**config.mk**
```make
export PLATFORM = asap7
export DESIGN_NAME = sparse_expand
export DESIGN_NICKNAME = d
export VERILOG_FILES = /design/src/rtl/sparse_expand_pkg.sv /design/src/rtl/sparse_expand_addr_decode.sv /design/src/rtl/sparse_expand.sv
export SDC_FILE = /design/constraint.sdc
export NUM_CORES = 1
export LEC_CHECK = 0
export BUFFER_PORTS_ARGS = -buffer_cell BUFx2_ASAP7_75t_R
export CAP_MARGIN = 20
export CELL_PAD_IN_SITES_DETAIL_PLACEMENT = 2
export CELL_PAD_IN_SITES_GLOBAL_PLACEMENT = 2
export CORE_ASPECT_RATIO = 0.6
export CORE_MARGIN = 1
export CORE_UTILIZATION = 37
export CORNER = TC
export CTS_CLUSTER_DIAMETER = 40
export DETAILED_ROUTE_END_ITERATION = 8
export PLACE_DENSITY_LB_ADDON = 0.1
export SYNTH_ARGS = -nofsm -noshare
export SYNTH_HDL_FRONTEND = slang
export SYNTH_SLANG_ARGS = --single-unit
export TNS_END_PERCENT = 30
```
**constraint.sdc**
```tcl
# times in ps, capacitances in fF
create_clock -name clk -period 516 [get_ports clk]
set_clock_uncertainty 10 [all_clocks]
set_input_delay 103.2 -clock clk [delete_from_list [all_inputs] [get_ports clk]]
set_output_delay 103.2 -clock clk [all_outputs]
set_load 1 [all_outputs]
```
**src/rtl/sparse_expand_pkg.sv**
```systemverilog
// Shared constants, FSM state type and slice helper for the sparse channel receive path.
package sparse_pkg;

  localparam int channel_num     = 8;
  localparam int channel_num_log = 3;
  localparam int W               = 16;

  typedef enum logic {
    ST_FILL = 1'b0,
    ST_HOLD = 1'b1
  } state_e;

  function automatic int slice_off(input int i, input int w);
    return i * w;
  endfunction

endpackage

```
**src/rtl/sparse_expand_addr_decode.sv**
```systemverilog
// Channel address to one-hot write-enable decoder with an out-of-range flag.
module addr_decode #(
  parameter int n    = sparse_pkg::channel_num,
  parameter int logn = sparse_pkg::channel_num_log
) (
  input  logic [logn-1:0] addr_i,
  output logic [n-1:0]    onehot_o,
  output logic            oor_o
);

  always_comb begin
    onehot_o = '0;
    for (int i = 0; i < n; i++) begin
      onehot_o[i] = (addr_i == logn'(i));
    end
    oor_o = (int'(addr_i) >= n);
  end

endmodule

```
**src/rtl/sparse_expand.sv**
```systemverilog
// Rebuilds a dense channel vector plus occupancy mask from (address, value) entries,
// holding each completed frame under a valid/ready handshake.
module sparse_expand #(
  parameter int n    = sparse_pkg::channel_num,
  parameter int logn = sparse_pkg::channel_num_log,
  parameter int W    = sparse_pkg::W
) (
  input  logic            clk,
  input  logic            rst,
  input  logic            in_valid,
  output logic            in_ready,
  input  logic [logn-1:0] in_addr,
  input  logic [W-1:0]    in_data,
  input  logic            in_last,
  input  logic            in_nop,
  output logic            out_valid,
  input  logic            out_ready,
  output logic [n*W-1:0]  out_data,
  output logic [n-1:0]    out_mask,
  output logic [logn:0]   out_count,
  output logic            dup_err,
  output logic            range_err
);
  import sparse_pkg::*;

  localparam int CW = logn + 1;

  state_e        state_q, state_d;
  logic [W-1:0]  chan_q [n];
  logic [W-1:0]  chan_d [n];
  logic [n-1:0]  mask_q, mask_d;
  logic [CW-1:0] count_q, count_d;
  logic          dup_q, dup_d;
  logic          range_q, range_d;

  logic [n-1:0]  sel;
  logic          oor;
  logic          accept, wr, handshake;

  function automatic logic [CW-1:0] sat_inc(input logic [CW-1:0] c);
    return (c >= CW'(n)) ? c : c + CW'(1);
  endfunction

  addr_decode #(
    .n    (n),
    .logn (logn)
  ) u_addr_decode (
    .addr_i   (in_addr),
    .onehot_o (sel),
    .oor_o    (oor)
  );

  // Handshake signals are pure decodes of the state register.
  assign in_ready  = (state_q == ST_FILL);
  assign out_valid = (state_q == ST_HOLD);
  assign accept    = in_valid & in_ready;
  assign wr        = accept & ~in_nop & ~oor;
  assign handshake = out_valid & out_ready;

  always_comb begin
    state_d = state_q;
    mask_d  = mask_q;
    count_d = count_q;
    dup_d   = 1'b0;
    range_d = 1'b0;
    for (int i = 0; i < n; i++) begin
      chan_d[i] = chan_q[i];
    end

    if (handshake) begin
      mask_d  = '0;
      count_d = '0;
      for (int i = 0; i < n; i++) begin
        chan_d[i] = '0;
      end
      state_d = ST_FILL;
    end else if (accept) begin
      if (wr) begin
        mask_d  = mask_q | sel;
        count_d = sat_inc(count_q);
        dup_d   = |(mask_q & sel);
        for (int i = 0; i < n; i++) begin
          if (sel[i]) chan_d[i] = in_data;
        end
      end
      range_d = ~in_nop & oor;
      if (in_last) state_d = ST_HOLD;
    end
  end

  // Single register stage: every piece of state clears on reset so a partial frame is dropped.
  always_ff @(posedge clk or posedge rst) begin
    if (rst) begin
      state_q <= ST_FILL;
      mask_q  <= '0;
      count_q <= '0;
      dup_q   <= 1'b0;
      range_q <= 1'b0;
      for (int i = 0; i < n; i++) begin
        chan_q[i] <= '0;
      end
    end else begin
      state_q <= state_d;
      mask_q  <= mask_d;
      count_q <= count_d;
      dup_q   <= dup_d;
      range_q <= range_d;
      for (int i = 0; i < n; i++) begin
        chan_q[i] <= chan_d[i];
      end
    end
  end

  always_comb begin
    out_data = '0;
    for (int i = 0; i < n; i++) begin
      out_data[slice_off(i, W) +: W] = chan_q[i];
    end
  end

  assign out_mask  = mask_q;
  assign out_count = count_q;
  assign dup_err   = dup_q;
  assign range_err = range_q;

endmodule

```
==> metrics.csv, run 1 <==
metric;value;unit
multiInputGateArea;38.08;µm²
final_core_util;0.4702;
place_inst;1066;
ant_nets;0;
ys_seq_area_frac;0.5213;
io_pins;169;
cp.required;563;ps
grt_pass1_vias;7111;
vias;7681;
route.m3.wl;1319;µm
ys_warn_count;1;
viasPerCell;7.002;
hold_viol_final;0;
final_net_count;1016;
ff_latch_area;53.83;µm²
fmaxAchievable;2.700;GHz
cts_tree;built;
wl_m4;266;µm
port-buffer-count;167;
hpwl;2015;µm
outcome;completed;
clock_latency;78;ps
fill_cells;1796;
final_common_cell;BUFx2;
synthDistinctLibCells;33;
synth_seq_cells;142;
critPathKind;register to register;
ir_worst_vdd;2884;µV
dieHeight;14.94;µm
clkTransAtPathRegs;13;ps
final-setup-viol-count;0;
n_antenna_cell;0;
finalNonFillerCells;1097;
final_cell_mix;BUFx2 (169), INVx1 (143), DFFASRHQNx1 (142), TIEHIx1 (142), AO21x1 (122);
coreArea;272.7;µm²
tns;0;ps
maxCapViolCount;0;
grt_usage;0.1030;
grt_start_max_net_pins;63;
netlist_area;103.3;µm²
root_buffer;BUFx8;
rsz0062_at_grt;false;
stdcell_area;128.2;µm²
holdBufCountCts;0;
relSlewSlack;0.4312;
cts_sinks;142;
drv_slew;0;
drtIter0Drc;151;
finalCriticalPeriod;370.3;ps
h-tree-depth;4;
placed_area;120.6;µm²
slowest_delay;100;ps
leakage;104.4;nW
syn_area_per_cell;0.1467;µm²
path_cells;INVx4 -> NAND2x2 -> BUFx6f -> AND2x2 -> AO21x1;
post-place-ws;140.4;ps
totalWireLength;2950;µm
overflow;0;
cts_resized;0;
netlist_instances;704;
cts_buffers;17;
rows;47;
drt-m2-wl;1265;µm
start_util;0.3786;
clockBufferDepth;2;
firstDrtPassIters;4;
top_layer;M5;
area_delta_synth_final;24.20;%
min-delay-path-class;input pin to async pin;
end_kind;register;
drive_gt1_frac;0.3121;
period_share;0.7177;
cp_slowest_cell;DFFASRHQNx1;
cp-start-kind;register;
place_congestion;0.5467;
grt_pass1_wl;4364;µm
die-width;23.57;µm
tightest_slew;182.0;ps
drc;0;
cts_setup_buffers;0;
arrival;418;ps
detail_route.wl_per_cell;2.689;µm
dieArea;352.1;µm²
fin_ws;145.7;ps
worstPathMaxFanout;60;
p_per_area;6537;nW/µm²
## path summary, 6_finish.rpt
check | start | to | slack (ps) | cells after the start
worst max-delay path | out_valid$_DFFE_PP0P_ | out_data[28]$_DFFE_PP0P_ | 146 | 5
worst min-delay path | rst | out_count[1]$_DFFE_PP0P_ | 36 | 2
worst max register to register | out_valid$_DFFE_PP0P_ | out_data[28]$_DFFE_PP0P_ | 146 | 5
worst min register to register | out_mask[4]$_DFFE_PP0P_ | out_mask[4]$_DFFE_PP0P_ | 48 | 1
max in group asynchronous | rst | out_data[112]$_DFFE_PP0P_ | 327 | 3
min in group clk | out_mask[4]$_DFFE_PP0P_ | out_mask[4]$_DFFE_PP0P_ | 48 | 1
## metrics by stage
stage / power [mW] / hold slack (ps)
final: 0.8383 / 36.07
after floorplan: 0.3519 / 46.26
after detailed placement: 0.3975 / 48.89
after global routing: 0.8651 / 32.57
after CTS: 0.8438 / 38.47
after global placement: 0.3962 / 48.61
## where the power goes
part,switching [mW],internal (mW),leakage [nW]
combinational,0.0951,0.0571,72.3
clock,0.143,0.303,11.7
sequential,0.0153,0.225,20.4
total,0.253,0.585,104
## critical path: cells and delay by family (launching register included)
kind                   cells  cell delay, ps
DFF                        1             100
and+or+nand+nor            2              98
AOI/OAI and AO/OA          1              19
buffers and inverters      2              72
## cells by family after synthesis
kind of cell	Yosys count	synth area share
and+or+nand+nor	203	0.2231
buffers and inverters	196	0.1090
AOI/OAI and AO/OA	160	0.1442
DFF	142	0.5213
other	2	0.0008472
xor gates and xnor gates	1	0.001553
## cell type report
class / count / share of cell area
Tie cell: 143 / 0.04877
Multi-Input combinational cell: 364 / 0.2970
Clock inverter: 1 / 0.0005684
Timing Repair Buffer: 175 / 0.1022
Sequential cell: 142 / 0.4197
Tap cell: 94 / 0.02137
Clock buffer: 30 / 0.05889
Inverter: 148 / 0.05150
## registers in the layout, summed over array words and instances, names as in the netlist
signal / flops
out_data: 128
out_valid: 1
out_mask: 8
out_count: 4
dup_err: 1
## cells in the mapped netlist (all sizes together)
master       n  area, µm²
AND2        61      5.395
AND3        57      4.986
AND4         6     0.6269
AND5         5      1.283
AO21       130      11.49
AOI21        3     0.3499
BUF         48      4.695
DFFASRHQN  142      53.83
INV        148      6.561
NAND2        7     0.6707
NOR2         4     0.4082
NOR3        56      8.981
OA21         7     0.7144
OA211       18      2.100
OAI21        2     0.2333
OR3          3     0.2624
OR4          3     0.3062
OR5          1     0.1166
TIEHI        1    0.04374
TIELO        1    0.04374
XNOR2        1     0.1604
## routing by layer
layer / vias to the layer above / global-route usage
M7: - / 0
M6: 0 / 0
M5: 0 / 0.02881
M4: 126 / 0.03813
M3: 487 / 0.1842
M2: 4383 / 0.2577
M1: 2685 / -
Note: power is estimated with default switching activity, not from simulation.
==> run 2: changes to the inputs <==
clock period = 360 ps   (was 516 ps; I/O delays follow)
==> run 2 against run 1 <==
  * Final cell count rose by 1.5%
  * Sequential share of layout area fell by 0.49 points
  * Register-to-register slack got worse by 110 ps
  * Combinational power rose by 49%
  * Critical path depth fell by 1
  * Die area did not move
  * Clock power rose by 37%
  * Non-clock buffer count rose by 16
  * Utilization rose by 0.56 points
  * First-iteration DRC count rose by 17%
  * Critical endpoint is now out_data[58]$_DFFE_PP0P_
  * Largest cell class unchanged
==> metrics.csv, run 2 (synthesis gave the netlist of run 1 again) <==
metric;value;unit
outcome;completed;
die-width;23.57;µm
io_pins;169;
grt_start_max_net_pins;52;
fmaxAchievable;3.077;GHz
dieArea;352.1;µm²
drive_gt1_frac;0.3229;
fill_cells;1791;
port-buffer-count;167;
rr_startpoint;out_valid$_DFFE_PP0P_;
ant_nets;0;
maxCapViolCount;0;
cts_setup_buffers;0;
cts_buffers;17;
largest_reg_flops;128;
rr_worst_depth;4;
critPathCapture;out_data[58]$_DFFE_PP0P_;
critPathKind;register to register;
end_kind;register;
stdcell_area;129.8;µm²
cp-start-kind;register;
post-place-ws;39.76;ps
relSlewSlack;0.5632;
period_share;0.9027;
grt_pass1_wl;4505;µm
startpoint;out_valid$_DFFE_PP0P_;
drt-m2-wl;1310;µm
finalCriticalPeriod;325.0;ps
fin_ws;35.02;ps
placed_area;122.5;µm²
coreArea;272.7;µm²
tns;0;ps
final_cell_mix;BUFx2 (170), INVx1 (143), DFFASRHQNx1 (142), TIEHIx1 (142), AO21x1 (122);
dieHeight;14.94;µm
hold_viol_final;0;
cts_tree;built;
cp.required;419;ps
overflow;0;
cts_sinks;142;
detail_route.wl_per_cell;2.739;µm
clockBufferDepth;2;
drv_slew;0;
vias;7913;
clkTransAtPathRegs;12;ps
drc;0;
start_util;0.3786;
tightest_slew;139.8;ps
viasPerCell;7.110;
h-tree-depth;4;
place_congestion;0.5519;
rrSetupSlack;35;ps
rsz0062_at_grt;false;
r2r_end;out_data[58]$_DFFE_PP0P_;
ir_worst_vdd;3903;µV
area_delta_synth_final;25.67;%
hpwl;2124;µm
holdBufCountCts;0;
grt_pass1_vias;7328;
leakage;107.6;nW
clock_latency;79;ps
firstDrtPassIters;4;
p_per_area;9090;nW/µm²
cts_resized;0;
root_buffer;BUFx8;
final_net_count;1032;
min-delay-path-class;input pin to async pin;
rows;47;
n_antenna_cell;0;
arrival;384;ps
worstPathMaxFanout;28;
final-setup-viol-count;0;
grt_usage;0.1064;
final_common_cell;BUFx2;
drtIter0Drc;176;
wl_m4;274;µm
totalWireLength;3049;µm
route.m3.wl;1350;µm
==> run 2: final cells by class <==
| cell class | count | area [µm²] | share of cell area |
|---|---|---|---|
| clock buffers | 28 | 6.984 | 0.05382 |
| inverters | 148 | 6.605 | 0.05090 |
| repair buffers | 191 | 15.03 | 0.1158 |
| clock inverters | 3 | 0.2333 | 0.001798 |
| well taps | 94 | 2.741 | 0.02112 |
| flip-flops and latches | 142 | 53.83 | 0.4148 |
| multi-input cells | 364 | 38.08 | 0.2935 |
| tie cells | 143 | 6.255 | 0.04820 |
==> run 2: layer usage <==
layer  track usage  share of wire
M2          0.2698           0.43
M3          0.1911           0.44
M4         0.03375          0.090
M5         0.03088          0.037
M6               0              0
M7               0              0
==> run 2: metrics by stage <==
step / hold slack, ps / utilization / power [mW] / cells
detailed placement: 49.12 / 0.4493 / 0.5779 / 1082
global route: 6.817 / 0.4758 / 1.217 / 1113
CTS: 10.45 / 0.4758 / 1.186 / 1113
floorplan: 46.26 / - / 0.5042 / 845
global placement: 49.28 / 0.4493 / 0.5756 / 1082
finish: 7.652 / 0.4758 / 1.180 / 1113
==> run 2: worst max-delay path, cell delays in order, from the launching register on <==
cell and delay, ps:
DFFASRHQNx1 96, AND2x4 36, AND5x2 91, NOR3x1 39, AO21x2 31
==> run 2: worst min-delay path by stage <==
| stage | from | cells after the start | slack (ps) | endpoint |
|---|---|---|---|---|
| 3_3_place_gp | out_mask[5]$_DFFE_PP0P_ | 1 | 49 | out_mask[5]$_DFFE_PP0P_ |
| 3_5_place_dp | out_mask[5]$_DFFE_PP0P_ | 1 | 49 | out_mask[5]$_DFFE_PP0P_ |
| 5_1_grt | rst | 2 | 7 | out_data[24]$_DFFE_PP0P_ |
| 4_1_cts | rst | 2 | 10 | out_data[24]$_DFFE_PP0P_ |
| 2_1_floorplan | out_mask[4]$_DFFE_PP0P_ | 1 | 46 | out_mask[4]$_DFFE_PP0P_ |
| 6_report | rst | 2 | 8 | out_data[18]$_DFFE_PP0P_ |
==> run 2: where the power goes <==
group	leakage (nW)	switching, mW	internal, mW	total [mW]
clock	10.9	0.207	0.402	0.609
sequential	20.4	0.0217	0.322	0.344
combinational	76.3	0.139	0.0879	0.227
==> run 3: changes to the inputs <==
HOLD_SLACK_MARGIN = 15.0   (was default)
==> run 3 against run 2 <==
  * Flip-flop and latch count unchanged
  * Die area unchanged
  * Routed wire length up 0.13%
  * Via count about the same
  * Sequential power about the same
  * Maximum frequency about the same
  * First-iteration DRC count up 4.0%
  * Critical path type unchanged
==> metrics.csv, run 3 (synthesis gave the netlist of run 1 again) <==
metric;value;unit
outcome;completed;
maxCapViolCount;0;
critical_path_buf_inv_count;0;
place_inst;1082;
clkTransAtPathRegs;12;ps
cp_slowest_cell;DFFASRHQNx1;
drt-m2-wl;1309;µm
wl_m4;275;µm
cts_resized;0;
final_cell_mix;BUFx2 (171), INVx1 (143), DFFASRHQNx1 (142), TIEHIx1 (142), AO21x1 (122);
drive_gt1_frac;0.3235;
grt_pass1_vias;7330;
io_pins;169;
whs;25.07;ps
rrSetupSlack;35;ps
route.m3.wl;1354;µm
cp.required;419;ps
tns;0;ps
root_buffer;BUFx8;
cts_tree;built;
viasPerCell;7.102;
grt_start_max_net_pins;52;
final-setup-viol-count;0;
drv_slew;0;
rr_worst_depth;4;
min-delay-path-class;input pin to async pin;
port-buffer-count;167;
start_util;0.3786;
rr_startpoint;out_valid$_DFFE_PP0P_;
critPathKind;register to register;
clock_latency;79;ps
cts_sinks;142;
top_layer;M5;
path_delay_family;simple AND/OR/NAND/NOR gates;
worstPathMaxFanout;28;
detail_route.wl_per_cell;2.741;µm
grt_usage;0.1064;
hold_viol_final;0;
finalCriticalPeriod;325.0;ps
coreArea;272.7;µm²
drtIter0Drc;183;
h-tree-depth;4;
n_antenna_cell;0;
area_delta_synth_final;25.74;%
cts_buffers;17;
finalNonFillerCells;1114;
slowest_delay;96;ps
cts_setup_buffers;0;
grt_pass1_wl;4506;µm
p_per_area;9087;nW/µm²
firstDrtPassIters;4;
largest_reg_flops;128;
ir_worst_vdd;3902;µV
drc;0;
fmaxAchievable;3.077;GHz
path_cells;AND2x4 -> AND5x2 -> NOR3x1 -> AO21x2;
period_share;0.9028;
leakage;107.6;nW
final_common_cell;BUFx2;
relSlewSlack;0.5583;
vias;7912;
end_kind;register;
final_net_count;1033;
tightest_slew;141.3;ps
die-width;23.57;µm
rows;47;
final_core_util;0.4761;
dieHeight;14.94;µm
arrival;384;ps
dieArea;352.1;µm²
place_congestion;0.5519;
rsz0062_at_grt;false;
clockBufferDepth;2;
ant_nets;0;
totalWireLength;3053;µm
cp-start-kind;register;
overflow;0;
r2r_end;out_data[58]$_DFFE_PP0P_;
hpwl;2124;µm
[run 3: changes by cell type in the layout (fill, tap and decap cells not counted), sizes merged]
cell,before,now
BUF,219,220
[run 3: tightest hold or removal path, stage by stage]
cell   delay (ps)
BUFx2          15
BUFx2          20
INVx4          41
[run 3: report_power, final]
group,internal (mW),leakage [nW],switching (mW),total (mW)
Clock,0.402,10.9,0.206,0.608
Combinational,0.0880,76.3,0.139,0.227
Sequential,0.322,20.4,0.0218,0.344
Total,0.812,108,0.367,1.18
[run 3: worst max path at each step]
stage / startpoint / endpoint / slack (ps) / cells past startpoint
floorplan: rst / dup_err$_DFF_PP0_ / 95 / 1
global placement: out_valid$_DFFE_PP0P_ / out_data[48]$_DFFE_PP0P_ / 47 / 4
detailed placement: out_valid$_DFFE_PP0P_ / out_data[57]$_DFFE_PP0P_ / 40 / 4
CTS: out_valid$_DFFE_PP0P_ / out_data[57]$_DFFE_PP0P_ / 36 / 4
global route: out_valid$_DFFE_PP0P_ / out_data[57]$_DFFE_PP0P_ / 25 / 4
finish: out_valid$_DFFE_PP0P_ / out_data[58]$_DFFE_PP0P_ / 35 / 4
[run 3: through the flow]
step	area, µm²	worst slack (ps)	total power, mW
6_report	129.8	35.00	1.180
5_1_grt	129.8	25.25	1.217
4_1_cts	129.8	36.42	1.186
3_5_place_dp	122.5	39.76	0.5779
3_3_place_gp	122.5	47.35	0.5756
2_1_floorplan	109.4	94.59	0.5042
[run 3: timing repair]
action,CTS,global route
setup endpoints to repair,0,0
hold endpoints to repair,29,0
hold buffers,1,0
[run 3: metal layers]
| metal | track usage | vias up |
|---|---|---|
| M1 | - | 2719 |
| M2 | 0.2699 | 4561 |
| M3 | 0.1911 | 505 |
| M4 | 0.03375 | 127 |
| M5 | 0.03088 | 0 |
| M6 | 0 | 0 |
| M7 | 0 | - |
[run 3: area by class of cell]
type / count / area (µm²)
sequential: 142 / 53.83
inverter: 148 / 6.605
fill: 1793 / 142.9
clock inverter: 3 / 0.2333
timing repair buffer: 192 / 15.10
tie: 143 / 6.255
tap: 94 / 2.741
clock buffer: 28 / 6.984
multi-input combinational: 364 / 38.08
